[config.mk]
export PLATFORM = ihp-sg13g2
export DESIGN_NAME = spi_ram_responder
export DESIGN_NICKNAME = d
export VERILOG_FILES = /design/src/rtl/spi_ram_responder.sv
export SDC_FILE = /design/constraint.sdc
export NUM_CORES = 1
export LEC_CHECK = 0
export BUFFER_PORTS_ARGS = -buffer_cell sg13g2_buf_2
export CAP_MARGIN = 20
export CORE_UTILIZATION = 30
export CTS_CLUSTER_DIAMETER = 50
export CTS_CLUSTER_SIZE = 5
export DETAILED_ROUTE_END_ITERATION = 12
export PLACE_DENSITY = 0.5
export SETUP_SLACK_MARGIN = 0.5
export SYNTH_ARGS = -nofsm -noshare
export SYNTH_HDL_FRONTEND = slang
export SYNTH_SLANG_ARGS = --single-unit
export TNS_END_PERCENT = 1
[constraint.sdc]
create_clock -name clk -period 1.5 [get_ports clk]
set_input_delay 0.15 -clock clk [delete_from_list [all_inputs] [get_ports clk]]
set_output_delay 0.15 -clock clk [all_outputs]
set_load 0.1 [all_outputs]
[src/rtl/spi_ram_responder.sv]
`default_nettype none
// ============================================================================
//  Module   : spi_ram_responder
//  Purpose  : SPI mode-0 SRAM target (READ 0x03 / WRITE 0x02, 16-bit address,
//             sequential mode) bridged onto a byte-wide parallel memory port.
//  Revision : 1.0  initial release
// ============================================================================
module spi_ram_responder #(
   parameter int ADDR_BITS   = 16,
   parameter int SYNC_STAGES = 2
) (
   input  logic                 clk,
   input  logic                 rst_n,
   input  logic                 spi_clk,
   input  logic                 spi_select,
   input  logic                 spi_mosi,
   output logic                 spi_miso,
   output logic                 spi_miso_oe,
   output logic [ADDR_BITS-1:0] mem_addr,
   output logic                 mem_re,
   input  logic [7:0]           mem_rdata,
   output logic                 mem_we,
   output logic [7:0]           mem_wdata,
   output logic                 busy
);

   localparam logic [2:0] S_IDLE   = 3'd0;
   localparam logic [2:0] S_CMD    = 3'd1;
   localparam logic [2:0] S_ADDR   = 3'd2;
   localparam logic [2:0] S_READ   = 3'd3;
   localparam logic [2:0] S_WRITE  = 3'd4;
   localparam logic [2:0] S_IGNORE = 3'd5;

   localparam logic [7:0] CMD_READ  = 8'h03;
   localparam logic [7:0] CMD_WRITE = 8'h02;

   // {spi_clk, spi_select, spi_mosi} after the synchronizer
   logic [2:0] w_sync;

   generate
      if (SYNC_STAGES > 0) begin : g_sync
         logic [2:0] sync_q [SYNC_STAGES];
         always_ff @(posedge clk or negedge rst_n) begin
            if (!rst_n) begin
               for (int i = 0; i < SYNC_STAGES; i++) sync_q[i] <= 3'b000;
            end else begin
               sync_q[0] <= {spi_clk, spi_select, spi_mosi};
               for (int i = 1; i < SYNC_STAGES; i++) sync_q[i] <= sync_q[i-1];
            end
         end
         assign w_sync = sync_q[SYNC_STAGES-1];
      end else begin : g_nosync
         assign w_sync = {spi_clk, spi_select, spi_mosi};
      end
   endgenerate

   logic w_sclk, w_sel, w_mosi;
   assign w_sclk = w_sync[2];
   assign w_sel  = w_sync[1];
   assign w_mosi = w_sync[0];

   logic                 sclk_prev_q, sel_prev_q;
   logic [2:0]           state_q,   state_d;
   logic [3:0]           cnt_q,     cnt_d;
   logic [14:0]          rx_q,      rx_d;
   logic [7:0]           tx_q,      tx_d;
   logic                 rd_mode_q, rd_mode_d;
   logic                 rd_cap_q,  rd_cap_d;
   logic                 miso_q,    miso_d;
   logic                 oe_q,      oe_d;
   logic [ADDR_BITS-1:0] addr_q,    addr_d;
   logic                 re_q,      re_d;
   logic                 we_q,      we_d;
   logic [7:0]           wdata_q,   wdata_d;
   logic                 busy_q,    busy_d;

   logic        w_rise, w_fall;
   logic [7:0]  w_byte, w_tx;
   logic [15:0] w_addr16;
   logic [3:0]  w_cnt_inc;

   assign w_rise    = w_sclk & ~sclk_prev_q;
   assign w_fall    = ~w_sclk & sclk_prev_q;
   assign w_byte    = {rx_q[6:0], w_mosi};
   assign w_addr16  = {rx_q[14:0], w_mosi};
   assign w_cnt_inc = cnt_q + 4'd1;
   // Read data may land in the same cycle as the falling edge that shifts it out
   assign w_tx      = rd_cap_q ? mem_rdata : tx_q;

   always_comb begin
      state_d   = state_q;
      cnt_d     = cnt_q;
      rx_d      = rx_q;
      tx_d      = tx_q;
      rd_mode_d = rd_mode_q;
      rd_cap_d  = re_q;
      miso_d    = miso_q;
      oe_d      = oe_q;
      addr_d    = addr_q;
      re_d      = 1'b0;
      we_d      = 1'b0;
      wdata_d   = wdata_q;
      busy_d    = busy_q;

      if (we_q) addr_d = addr_q + ADDR_BITS'(1);
      if (rd_cap_q) tx_d = mem_rdata;

      if (w_sel) begin
         state_d = S_IDLE;
         cnt_d   = 4'd0;
         miso_d  = 1'b0;
         oe_d    = 1'b0;
         busy_d  = 1'b0;
      end else begin
         case (state_q)
            S_IDLE: begin
               if (sel_prev_q) begin
                  state_d = S_CMD;
                  busy_d  = 1'b1;
                  cnt_d   = 4'd0;
               end
            end
            S_CMD: begin
               if (w_rise) begin
                  rx_d  = w_addr16[14:0];
                  cnt_d = w_cnt_inc;
                  if (cnt_q == 4'd7) begin
                     cnt_d = 4'd0;
                     if (w_byte == CMD_READ) begin
                        state_d   = S_ADDR;
                        rd_mode_d = 1'b1;
                     end else if (w_byte == CMD_WRITE) begin
                        state_d   = S_ADDR;
                        rd_mode_d = 1'b0;
                     end else begin
                        state_d   = S_IGNORE;
                     end
                  end
               end
            end
            S_ADDR: begin
               if (w_rise) begin
                  rx_d  = w_addr16[14:0];
                  cnt_d = w_cnt_inc;
                  if (cnt_q == 4'd15) begin
                     cnt_d  = 4'd0;
                     addr_d = w_addr16[ADDR_BITS-1:0];
                     if (rd_mode_q) begin
                        re_d    = 1'b1;
                        state_d = S_READ;
                     end else begin
                        state_d = S_WRITE;
                     end
                  end
               end
            end
            S_READ: begin
               if (w_rise) begin
                  cnt_d = (cnt_q == 4'd7) ? 4'd0 : w_cnt_inc;
                  // Bit 0 of the byte is going out: fetch the next byte now
                  if (cnt_q == 4'd7) begin
                     addr_d = addr_q + ADDR_BITS'(1);
                     re_d   = 1'b1;
                  end
               end
               if (w_fall) begin
                  miso_d = w_tx[7];
                  tx_d   = {w_tx[6:0], 1'b0};
                  oe_d   = 1'b1;
               end
            end
            S_WRITE: begin
               if (w_rise) begin
                  rx_d  = w_addr16[14:0];
                  cnt_d = w_cnt_inc;
                  if (cnt_q == 4'd7) begin
                     cnt_d   = 4'd0;
                     wdata_d = w_byte;
                     we_d    = 1'b1;
                  end
               end
            end
            default: begin
               state_d = S_IGNORE;
            end
         endcase
      end
   end

   always_ff @(posedge clk or negedge rst_n) begin
      if (!rst_n) begin
         sclk_prev_q <= 1'b0;
         sel_prev_q  <= 1'b0;
         state_q     <= S_IDLE;
         cnt_q       <= 4'd0;
         rx_q        <= 15'd0;
         tx_q        <= 8'd0;
         rd_mode_q   <= 1'b0;
         rd_cap_q    <= 1'b0;
         miso_q      <= 1'b0;
         oe_q        <= 1'b0;
         addr_q      <= '0;
         re_q        <= 1'b0;
         we_q        <= 1'b0;
         wdata_q     <= 8'd0;
         busy_q      <= 1'b0;
      end else begin
         sclk_prev_q <= w_sclk;
         sel_prev_q  <= w_sel;
         state_q     <= state_d;
         cnt_q       <= cnt_d;
         rx_q        <= rx_d;
         tx_q        <= tx_d;
         rd_mode_q   <= rd_mode_d;
         rd_cap_q    <= rd_cap_d;
         miso_q      <= miso_d;
         oe_q        <= oe_d;
         addr_q      <= addr_d;
         re_q        <= re_d;
         we_q        <= we_d;
         wdata_q     <= wdata_d;
         busy_q      <= busy_d;
      end
   end

   assign spi_miso    = miso_q;
   assign spi_miso_oe = oe_q;
   assign mem_addr    = addr_q;
   assign mem_re      = re_q;
   assign mem_we      = we_q;
   assign mem_wdata   = wdata_q;
   assign busy        = busy_q;

endmodule
`default_nettype wire

* Word level (Yosys, flattened, before mapping)
Cells that the tools add are included.
** Cells by class
- Add/sub/neg operators :: 2
- Eq/ne operators :: 15
- Mux-type cells :: 48
- Bitwise operators :: 5
- Reduce and logical (&&, ||, !) cells :: 17
** Operator list (count)
- 2-to-1 mux 16 bit :: 6
- 2-to-1 mux 8 bit :: 4
- one-hot mux 16 bit (2 select lines) :: 1
- 2-to-1 mux 3 bit :: 9
- 2-to-1 mux 4 bit :: 6
- 2-to-1 mux 1 bit :: 19
- adder 16 x 1 -> 16 bit (second input constant) :: 1
- == test 8 x 2 -> 1 bit (second input constant) :: 2
- inequality test 3 bit (second input constant) :: 5
- one-hot mux 3 bit (4 select lines) :: 1
- one-hot mux 4 bit (3 select lines) :: 1
- nonzero test 2 bit :: 5
- AND reduction 4 bit :: 2
- == test 3 x 2 -> 1 bit (second input constant) :: 2
- AND reduction 6 bit :: 1
- OR reduction 3 bit :: 2
- AND reduction 5 bit :: 1
- adder 4 x 1 -> 4 bit (second input constant) :: 1
- == test 4 x 3 -> 1 bit (second input constant) :: 1
- == test 4 bit (second input constant) :: 1
- AND reduction 2 bit :: 2
- nonzero test 4 bit :: 1
- == test 3 x 1 -> 1 bit (second input constant) :: 1
- == test 3 bit (second input constant) :: 1
- 8 further kinds :: 11
** Word-level totals
- Register bits :: 69
- Input port bits :: 13
- Output and inout port bits :: 29
- Word-level logic and storage cells :: 104

* Longest topological paths before layout
Gate-level depths: netlist of run 1.
- Word-level depth :: 7
- Gate-level depth with buffers :: 9
- Gate-level depth less buffers :: 6

* Worst setup path before layout of run 1
No wires, ideal clock.
- Kind :: reg2reg
- From :: reg addr_q[0] (netlist: mem_addr[0])
- To :: reg addr_q[14] (netlist: mem_addr[14])
- Setup time :: 0.118 ns
- Arrival time :: 1.461 ns
- Required time :: 1.382 ns
- Setup slack :: -0.079 ns
- Stages on the path, launching flop included :: 8
- Buffers on the path :: 1
- Period minus slack after synthesis :: 1.579 ns
- Path through :: dfrbpq_1 buf_16 nand3_1 nor3_2 nand3_1 xor2_1 a21oi_2 nand2b_1
** On the way
- Longest elaborated chain between the ends :: 6
- Elaborated cells between the ends (all ways) :: 8
- Those cells by class :: add/sub: 1; mux: 7
** RTL lines
- start: declaration :: line 71 : logic [ADDR_BITS-1:0] addr_q, addr_d;
- start signal: assignment :: line 218 : addr_q <= addr_d;
- adder 16 x 1 -> 16 bit * :: line 105, 162
- 2-to-1 mux 16 bit :: line 105 : if (we_q) addr_d = addr_q + ADDR_BITS'(1);
- 2-to-1 mux 16 bit, on equally long branches :: line 161, 145
- 2-to-1 mux 16 bit, on equally long branches :: line 158, 142
- one-hot mux 16 bit (2 select lines) :: line 115 : case (state_q)
- 2-to-1 mux 16 bit * :: line 108 : if (w_sel) begin
- net addr_d[14] :: line 71
The timed path passes the listed nets; every way through them passes the cells marked *.
A chain may end at the register's enable or synchronous reset.

* Worst setup path in the final report of run 1
- From :: reg rx_q[2]
- To :: reg rd_mode_q
** On the way
- Longest elaborated chain between the ends :: 3
- Elaborated cells between the ends (all ways) :: 5
- Those cells by class :: eq/ne: 2; mux: 1; reduce/logical: 2
** RTL lines
- start: declaration :: line 65 : logic [14:0] rx_q, rx_d;
- start signal: assignment :: line 212 : rx_q <= rx_d;
- == test 8 x 2 -> 1 bit, on equally long branches :: line 129, 132
- nonzero test 2 bit (no source line)
- AND reduction 5 bit (no source line)
- end signal: assignment :: line 214 : rd_mode_q <= rd_mode_d;
- end: declaration :: line 67 : logic rd_mode_q, rd_mode_d;
Parallel ways exist; a longest one is shown, timed or not.

==> results of run 1 <==
==> worst min-delay path, stage by stage <==
cell     delay (ps)
buf_2            60
a21oi_1          80
nor2_1           30
==> sequential cells by signal, summed over array words and instances, names as in the netlist, 3 cells and up <==
register / cells
state_q: 3
tx_q: 8
mem_addr: 16
rx_q: 15
g_sync.sync_q: 3
w_sync: 3
cnt_q: 4
mem_wdata: 8
==> worst paths after layout <==
path                                       start            to  slack, ps  cells past startpoint
worst min-delay path                mem_rdata[0]       tx_q[0]         60                      3
worst min register to register  g_sync.sync_q[3]     w_sync[0]        190                      0
min in group asynchronous                  rst_n   mem_addr[8]        100                      1
worst max register to register           rx_q[2]     rd_mode_q        330                      7
max in group asynchronous                  rst_n  mem_wdata[3]        930                      3
worst max-delay path                     rx_q[2]     rd_mode_q        330                      7
==> layout by cell type, fill, tap and decap left out, types with 19 or more instances in the layout <==
cell type / count
buf_2: 55
a21oi_1: 19
o21ai_1: 34
mux2_1: 25
dfrbpq_2: 26
nor2_1: 26
buf_1: 62
dfrbpq_1: 43
nand2_1: 26
inv_1: 21
==> kinds of logic after synthesis <==
| family | count (synthesis) | synth area share (%) |
|---|---|---|
| DFF | 69 | 50.3 |
| muxes | 32 | 10.7 |
| buffers and inverters | 30 | 4.51 |
| AOI/OAI and AO/OA | 78 | 11.4 |
| xor gates and xnor gates | 28 | 6.04 |
| and+or+nand+nor | 127 | 17.0 |
==> cell type report <==
type                       count  area (um^2)  share of cell area [%]
sequential                    69         3430                    39.9
multi-input combinational    265         3150                    36.7
timing repair buffer         125         1120                    13.0
clock buffer                  21          778                    9.06
clock inverter                11         59.9                   0.697
inverter                      10         54.4                   0.634
==> what timing repair did <==
action / CTS / global route
endpoints found under the setup margin: 60 / 67
hold buffers: 3 / 0
pin swaps: 16 / 4
resized for setup: 47 / 2
endpoints found under the hold margin: 3 / 0
setup buffers: 36 / 5
==> power breakdown <==
part           internal [W]  switching (W)
logic              0.000255       0.000353
clock network       0.00165       0.000666
registers           0.00265      0.0000709
==> metal layers <==
metal / up-vias / part of all wire (%)
Metal1: 1616 / -
Metal2: 1406 / 53
Metal3: 42 / 45
Metal4: 0 / 1.6
Metal5: - / 0
==> through the flow <==
stage	setup WS [ps]	std cells	util, %	cell area, um^2
after floorplan	148	364	-	6760
after global placement	200	425	32.7	7190
after detailed placement	203	425	32.7	7190
after CTS	375	496	38.8	8550
after global routing	250	501	39.0	8590
final	329	501	39.0	8590
==> metrics.txt, run 1 <==
outcome finished, violations left; failing checks max-fanout violations; max-fanout violation count 1; dpl hpwl about 9900 um; skew final around 2.6 ps; Metal4 wire length around 210 um; die span in x about 180 um; Worst setup EP type flip-flop; slowest cell on the critical path dfrbpq_2; GR peak layer Metal2; Die Y about 180 um; Crit Path Max Fanout 5; DRC viols 0; wire length per cell 27.1 um; sequential element share of the synthesized area between 50% and 60%; routability congestion estimate from global placement approximately 0.46; Critical Path RT between 1500 and 2000 ps; WL Metal2 between 7000 and 8000 um; Clock transition at path regs approximately 30 ps; Core Rows 39; most frequent cells after synthesis 69 x dfrbpq_1, 34 x o21ai_1, 29 x nand2_1, 29 x nor2_1, 25 x mux2_1; area grow syn2layout 27.8%; final slew viol count 0; Post-Route WL between 10000 and 15000 um; ANT cells 0; fraction of layout cells with a size suffix above 1 between 20% and 30%; Initial Utilization ~31%; Netlist cell types 35; RSZ-0062 raised after global routing yes; vias in the first global route between 3k and 4k; I/O pin total 42; number of synthesis warnings 1; clock latency on the worst-skew pair 290 ps; critical path, cell by cell nor2_1 -> nand4_1 -> buf_2 -> nor3_2 -> nand2b_1 -> nor4_2 -> mux2_1; GRT Metal4 Usage 0%; die area approximately 34000 um^2; Synth area leader dfrbpq_1; Final Critical Period 1170 ps; Top FF cell, synth dfrbpq_1; critical path class flip-flop to flip-flop; total grt overflow 0; Synth Instances roughly 360; Rel. slew slack roughly nine tenths; post-synth top area share roughly 50%; FF+latch count, synth 69; most frequent cell after synthesis dfrbpq_1; vias per cell 6.12; total power 0.00564 W; I/O Buffers just over 40; Max Cap Viol 0; Mapped Area ~6700 um^2; largest net degree at the start of global routing 17; CTS tree done; Data arrival, critical path between 1000 and 1500 ps; Peak Freq 0.854 GHz; count of final hold-check violations 0; Synth area leaders dfrbpq_1 50%, mux2_1 6.7%, o21ai_1 4.6%; cts bufs inserted 17; Tap Count 0; First-pass DRT Iterations 4; Worst Max-Slew Pin Slew between 200 and 300 ps; Post-Syn Nets 377; H-tree levels 4; first-pass GRT wire length ~22000 um; core area ~22000 um^2; initial antenna violation count 0; setup violators final 0; type of the tightest min-delay check primary input to flip-flop; CP top delay family simple AND/OR/NAND/NOR gates; 1st-iter DRT viols 116; Fill cells around 1.4k; Metal2 Usage GRT a little over an eighth; Worst path max stage delay 200 ps; Startpoint Class flip-flop; GRT Total Usage approximately 5.6%; Cell Pwr Density 656 nW/um^2; Leak ~900 nW; Metal3 Resource Use GR a little over 9%; VDD IR max ~0.0056 V; syn_area_per_cell around 18 um^2; clk buf depth 2; Vias 3064; setup tns final 0 ps; hold_ws 62.7 ps; clk sinks a little under 70; clock root cell buf_8; Metal3 routed WL between 6000 and 7000 um; CP Buf/Inv Count 1; Final Cycle Share approximately four fifths; post-route ant nets 0; nets about 500
Note: power is estimated with default switching activity, not from simulation.
==> run 2, diff against run 1 <==
- ABC_AREA: not set -> 1
- PLACE_DENSITY: 0.5 -> 0.52
- clock period: 1.5 -> 1.01 ns (I/O delays scaled with it)
==> run 2 against run 1 <==
The run ends with max-fanout violations, negative setup slack unresolved. Total power increased by 61%. Hold slack got worse by 8.6 ps. Sequential cell count unchanged. First-iteration DRC count increased by 17%. Clock power increased by 50%. Maximum frequency decreased by 26%. Via count increased by 14%. Non-clock buffer count increased by 69. Synthesized cell count increased by 18%. Final area increased by 12%. Largest cell class unchanged. Clock skew increased by 5.4 ps.
==> metrics.txt, run 2 <==
post-synthesis simple-gate area fraction between 20% and 30%; sequential element share of the synthesized area between 50% and 60%; final core utilization between 40% and 50%; First-pass DRT Iterations 4; XOR/XNOR Fraction of Synth Area roughly 2.5%; Synth area leaders dfrbpq_1 52%, o21ai_1 8.6%, nand2_1 6.0%; clk buf depth 2; Synth Instances roughly 430; core area around 21000 um^2; total grt overflow 0; syn_area_per_cell between 15 and 20 um^2; pre-CTS setup slack -478 ps; Psw roughly 0.0019 W; most frequent cell after synthesis dfrbpq_1; wire length per cell roughly 23 um; Max Cap Viol 0; most frequent cells after synthesis 69 x dfrbpq_1, 61 x o21ai_1, 53 x nand2_1, 50 x inv_1, 49 x nor2_1; dpl hpwl 11200 um; Die Y about 180 um; Mapped Area about 6500 um^2; most common cell after layout, fill and taps aside buf_1; die area between 30000 and 40000 um^2; most frequent cells in the layout 110 x buf_1, 61 x o21ai_1, 57 x inv_1, 51 x dfrbpq_1, 48 x nand2_1; I/O pin total 42; Clk pwr share roughly two fifths; FF+latch count, synth 69; number of synthesis warnings 1; failing checks max-fanout violations, negative setup slack; 1st-iter DRT viols 136; Netlist cell types 27; max-fanout violation count 1; post-synthesis mux area share around 1.1%; skew final ~8 ps; Worst Max-Slew Pin Slew 218 ps; die span in x roughly 180 um; # Post-CTS Setup Buffers 0; Rel. slew slack 91.3%; GRT Total Usage under 10%; Final Cell Area around 9600 um^2; setup violators final 55; clock root cell buf_8; Worst setup EP type flip-flop; Tap Count 0; Post-Syn Nets 441; cts bufs inserted 17; first-pass GRT wire length between 20000 and 25000 um; Metal3 routed WL 6020 um; post-synth top area share about 52%; Sequential Power Share between 40 and 50%; vias per cell about 5.4; area grow syn2layout 48.7%; Data arrival, critical path around 1700 ps; outcome finished, violations left; RSZ-0062 raised after global routing yes; Final Critical Period 1580 ps; Critical Path RT about 1200 ps; initial antenna violation count 0; Startpoint Class flip-flop; final slew viol count 0; Post-Route WL 14500 um; Peak Freq roughly 0.63 GHz; final worst slack -566 ps; Fill cells between 1k and 1.5k; largest net degree at the start of global routing 17; compound-gate portion of the synthesized area approximately 17%; routability congestion estimate from global placement between 0.4 and 0.5; CTS tree done; switch share 20.8%; Inst Count DP roughly 600; DRC viols 0; WL Metal2 about 8100 um; type of the tightest min-delay check primary input to async pin; ANT cells 0; critical path class flip-flop to flip-flop; placed cell areas 8020 um^2; clock latency on the worst-skew pair 300 ps; Crit Path Max Fanout 2; H-tree levels 4; post-route ant nets 0; nets around 640; Largest register FFs 16; count of final hold-check violations 0; vias in the first global route 3623; Synth area leader dfrbpq_1; Initial Utilization a little under a third; VDD IR max 0.0178 V; Clock transition at path regs 30 ps; Leak ~800 nW; Logic pwr share ~15%; Cell Pwr Density roughly 950 nW/um^2; combinational family with the most area after synthesis simple AND/OR/NAND/NOR gates; Vias ~3.5k; clk sinks 69; Core Rows 38; Final Cycle Share 156%; Internal between 0.007 and 0.008 W; fraction of layout cells with a size suffix above 1 between 20 and 25%; Metal4 wire length roughly 380 um; Top FF cell, synth dfrbpq_1; Cell Count, Final, Fillers Out about 640; I/O Buffers 41
==> run 2: area by class of cell <==
| cell class | count | area (um^2) | share of cell area [%] |
|---|---|---|---|
| clock buffers | 21 | 778 | 8.11 |
| clock inverters | 11 | 59.9 | 0.624 |
| inverters | 50 | 279 | 2.91 |
| multi-input cells | 294 | 2770 | 28.9 |
| flip-flops and latches | 69 | 3410 | 35.6 |
| repair buffers | 194 | 2300 | 23.9 |
==> run 2: timing repair <==
| item | in CTS | in global routing |
|---|---|---|
| pin swaps | 2 | 3 |
| hold buffers | 3 | 0 |
| setup endpoints to repair | 89 | 90 |
| gates resized for setup | 90 | 10 |
| endpoints found under the hold margin | 3 | 0 |
==> run 2: power by group through the flow <==
stage                     Sequential (W)  Combinational, W  Clock, W
after global routing             0.00430           0.00152   0.00366
after CTS                        0.00427           0.00136   0.00352
after global placement           0.00427           0.00122         0
after detailed placement         0.00427           0.00126         0
after floorplan                  0.00430          0.000575         0
final                            0.00427           0.00135   0.00346
==> run 2: cell families after synthesis <==
group                     count (synthesis)
AOI/OAI and AO/OA                       119
muxes                                     4
xor gates and xnor gates                 11
buffers and inverters                    65
DFF                                      69
and+or+nand+nor                         160
==> run 2: worst max-delay path, cell delays in order, from the launching register on <==
cell and delay (ps):
dfrbpq_2 190, inv_1 50, nor3_2 110, nand4_1 180
nor3_2 140, buf_1 110, nand3_1 90, nor2_1 80
nand2_1 70, xnor2_1 130, a21oi_2 90, o21ai_1 100
nand2_1 70, o21ai_1 40
==> run 2: routing by layer <==
layer | share of wire (%) | track usage, %
Metal2 | 56 | 15.8
Metal3 | 42 | 9.57
Metal4 | 2.6 | 0.136
Metal5 | 0.055 | 0
==> run 2: final timing paths <==
kind	start	to	slack [ps]	cells past startpoint
setup reg to reg	mem_addr[3]	mem_addr[13]	-570	13
hold / removal	rst_n	mem_addr[1]	50	1
hold reg to reg	g_sync.sync_q[3]	w_sync[0]	190	0
setup / recovery	mem_addr[3]	mem_addr[13]	-570	13
max in group asynchronous	rst_n	state_q[0]	630	3
min in group clk	mem_rdata[0]	tx_q[0]	60	3
==> run 2: through the flow <==
| step | power (W) | hold WS (ps) | setup TNS [ps] |
|---|---|---|---|
| after global placement | 0.00549 | 186 | -11170 |
| final | 0.00908 | 54.1 | -8640 |
| after detailed placement | 0.00553 | 186 | -11540 |
| after global routing | 0.00948 | 47.9 | -15460 |
| after floorplan | 0.00487 | 133 | -12230 |
| after CTS | 0.00916 | 20.1 | -8330 |
==> run 3, diff against run 2 <==
- RECOVER_POWER: not set -> 100
- REMOVE_ABC_BUFFERS: not set -> 1
==> run 3 against run 2 <==
The run still ends with max-fanout violations, negative setup slack unresolved. Utilization about the same. Total power down 0.73%. Clock power down 2%. Wire length down 5.1%. Global-route usage down 0.22 points. Clock-buffer cell count down 4. Hold slack worse by 16 ps. Critical path type unchanged. Largest power group unchanged.
==> metrics.txt, run 3 (synthesis results as in run 2) <==
Post-Route WL about 14000 um; I/O pin total 42; # Post-CTS Setup Buffers 0; DRC viols 0; critical path class flip-flop to flip-flop; CTS tree done; vias in the first global route 3624; Leak around 780 nW; Tap Count 0; type of the tightest min-delay check primary input to flip-flop; Metal4 wire length around 250 um; VDD IR max approximately 0.022 V; max-fanout violation count 1; I/O Buffers 41; routability congestion estimate from global placement 0.466; count of final hold-check violations 0; 1st-iter DRT viols between 100 and 150; Peak Freq a little under 0.7 GHz; GR peak layer Metal2; GRT Total Usage around 6%; Data arrival, critical path 1620 ps; Worst Max-Slew Pin Slew approximately 230 ps; pre-CTS setup slack -437 ps; total grt overflow 0; Final Cycle Share 143%; ANT cells 0; RSZ-0062 raised after global routing yes; Cell Pwr Density roughly 940 nW/um^2; clock latency on the worst-skew pair 300 ps; Fill cells about 1.3k; most common cell after layout, fill and taps aside buf_1; First-pass DRT Iterations 4; first-pass GRT wire length 22600 um; r2r setup slk -440 ps; dpl hpwl approximately 10000 um; setup violators final 52; Rel. slew slack between 90 and 100%; total power 0.00901 W; fraction of layout cells with a size suffix above 1 between 20% and 30%; post-route ant nets 0; Die Y 182 um; initial antenna violation count 0; area grow syn2layout 48.7%; Storage cell area 3390 um^2; outcome finished, violations left; Core Rows 38; Metal3 routed WL 5970 um; Largest register FFs 16; Crit Path Max Fanout 2; WL Metal2 between 7000 and 8000 um; most frequent cells in the layout 116 x buf_1, 61 x o21ai_1, 61 x dfrbpq_1, 54 x inv_1, 49 x buf_2; final core utilization between 40 and 50%; die span in x approximately 180 um; clk buf depth 2; Metal2 Usage GRT 15.2%; failing checks max-fanout violations, negative setup slack; final slew viol count 0; clock root cell buf_8; wire length per cell about 21 um; die area ~33000 um^2; nets between 600 and 700; Final Critical Period ~1400 ps; final worst slack -438 ps; Startpoint Class flip-flop; clk sinks between 60 and 70; vias per cell roughly 5.5; area of the multi-input gates approximately 2800 um^2; Max Cap Viol 0; Initial Utilization between 30% and 40%; core area 21000 um^2; H-tree levels 4; Vias 3501; Worst setup EP type flip-flop; Metal3 Resource Use GR under 10%; skew final about 7.8 ps; cts bufs inserted 17; Critical Path RT 1180 ps; Clock transition at path regs 30 ps; largest net degree at the start of global routing 17; GRT Metal4 Usage 0%
[run 3: cell type report]
type / instances / share of cell area [%]
Multi-Input combinational cell: 294 / 29.6
Clock inverter: 11 / 0.624
Clock buffer: 17 / 7.81
Sequential cell: 69 / 35.4
Timing Repair Buffer: 201 / 23.6
Inverter: 50 / 3.01
[run 3: critical path, stage by stage (launching register included)]
cell      delay (ps)
dfrbpq_1         190
nand2_2           70
nor3_2            80
nand4_1          160
nor3_2           120
buf_1            100
nand3_1           80
nor2_1            70
nand2_1           60
xnor2_1          120
a21oi_2           80
o21ai_1           90
nand2_1           60
o21ai_1           40
[run 3: power by group]
group          total [W]  internal (W)  switching (W)
Combinational    0.00135      0.000602       0.000745
Sequential       0.00427       0.00414       0.000126
Clock            0.00340       0.00240       0.000996
Total            0.00901       0.00714        0.00187
[run 3: stage by stage]
step | instances | cell area, um^2 | setup TNS (ps) | hold WS (ps)
after global routing | 642 | 9590 | -13250 | 16.9
final | 642 | 9590 | -7360 | 37.6
after CTS | 642 | 9580 | -7930 | 3.42
after global placement | 611 | 8040 | -12490 | 184
after detailed placement | 611 | 8040 | -13040 | 185
after floorplan | 413 | 6330 | -24110 | 133
[run 3: routing by layer]
metal	vias to the layer above	part of all wire, %
Metal2	1542	55
Metal1	1899	-
Metal5	-	0
Metal4	0	1.8
Metal3	60	44
[run 3: final timing paths]
| check | from | to | cells past startpoint |
|---|---|---|---|
| min in group asynchronous | rst_n | rx_q[8] | 2 |
| worst min register to register | g_sync.sync_q[5] | w_sync[2] | 0 |
| worst max register to register | mem_addr[0] | mem_addr[13] | 13 |
| max in group asynchronous | rst_n | tx_q[7] | 3 |
| worst min-delay path | mem_rdata[0] | tx_q[0] | 3 |
| worst max-delay path | mem_addr[0] | mem_addr[13] | 13 |
[run 3: timing repair]
item / 4_1_cts / 5_1_grt
pin swaps: 3 / 1
cloned: 0 / 0
hold buffers: 3 / 0
hold endpoints to repair: 3 / 0
endpoints found under the setup margin: 90 / 90
resized for setup: 99 / 27
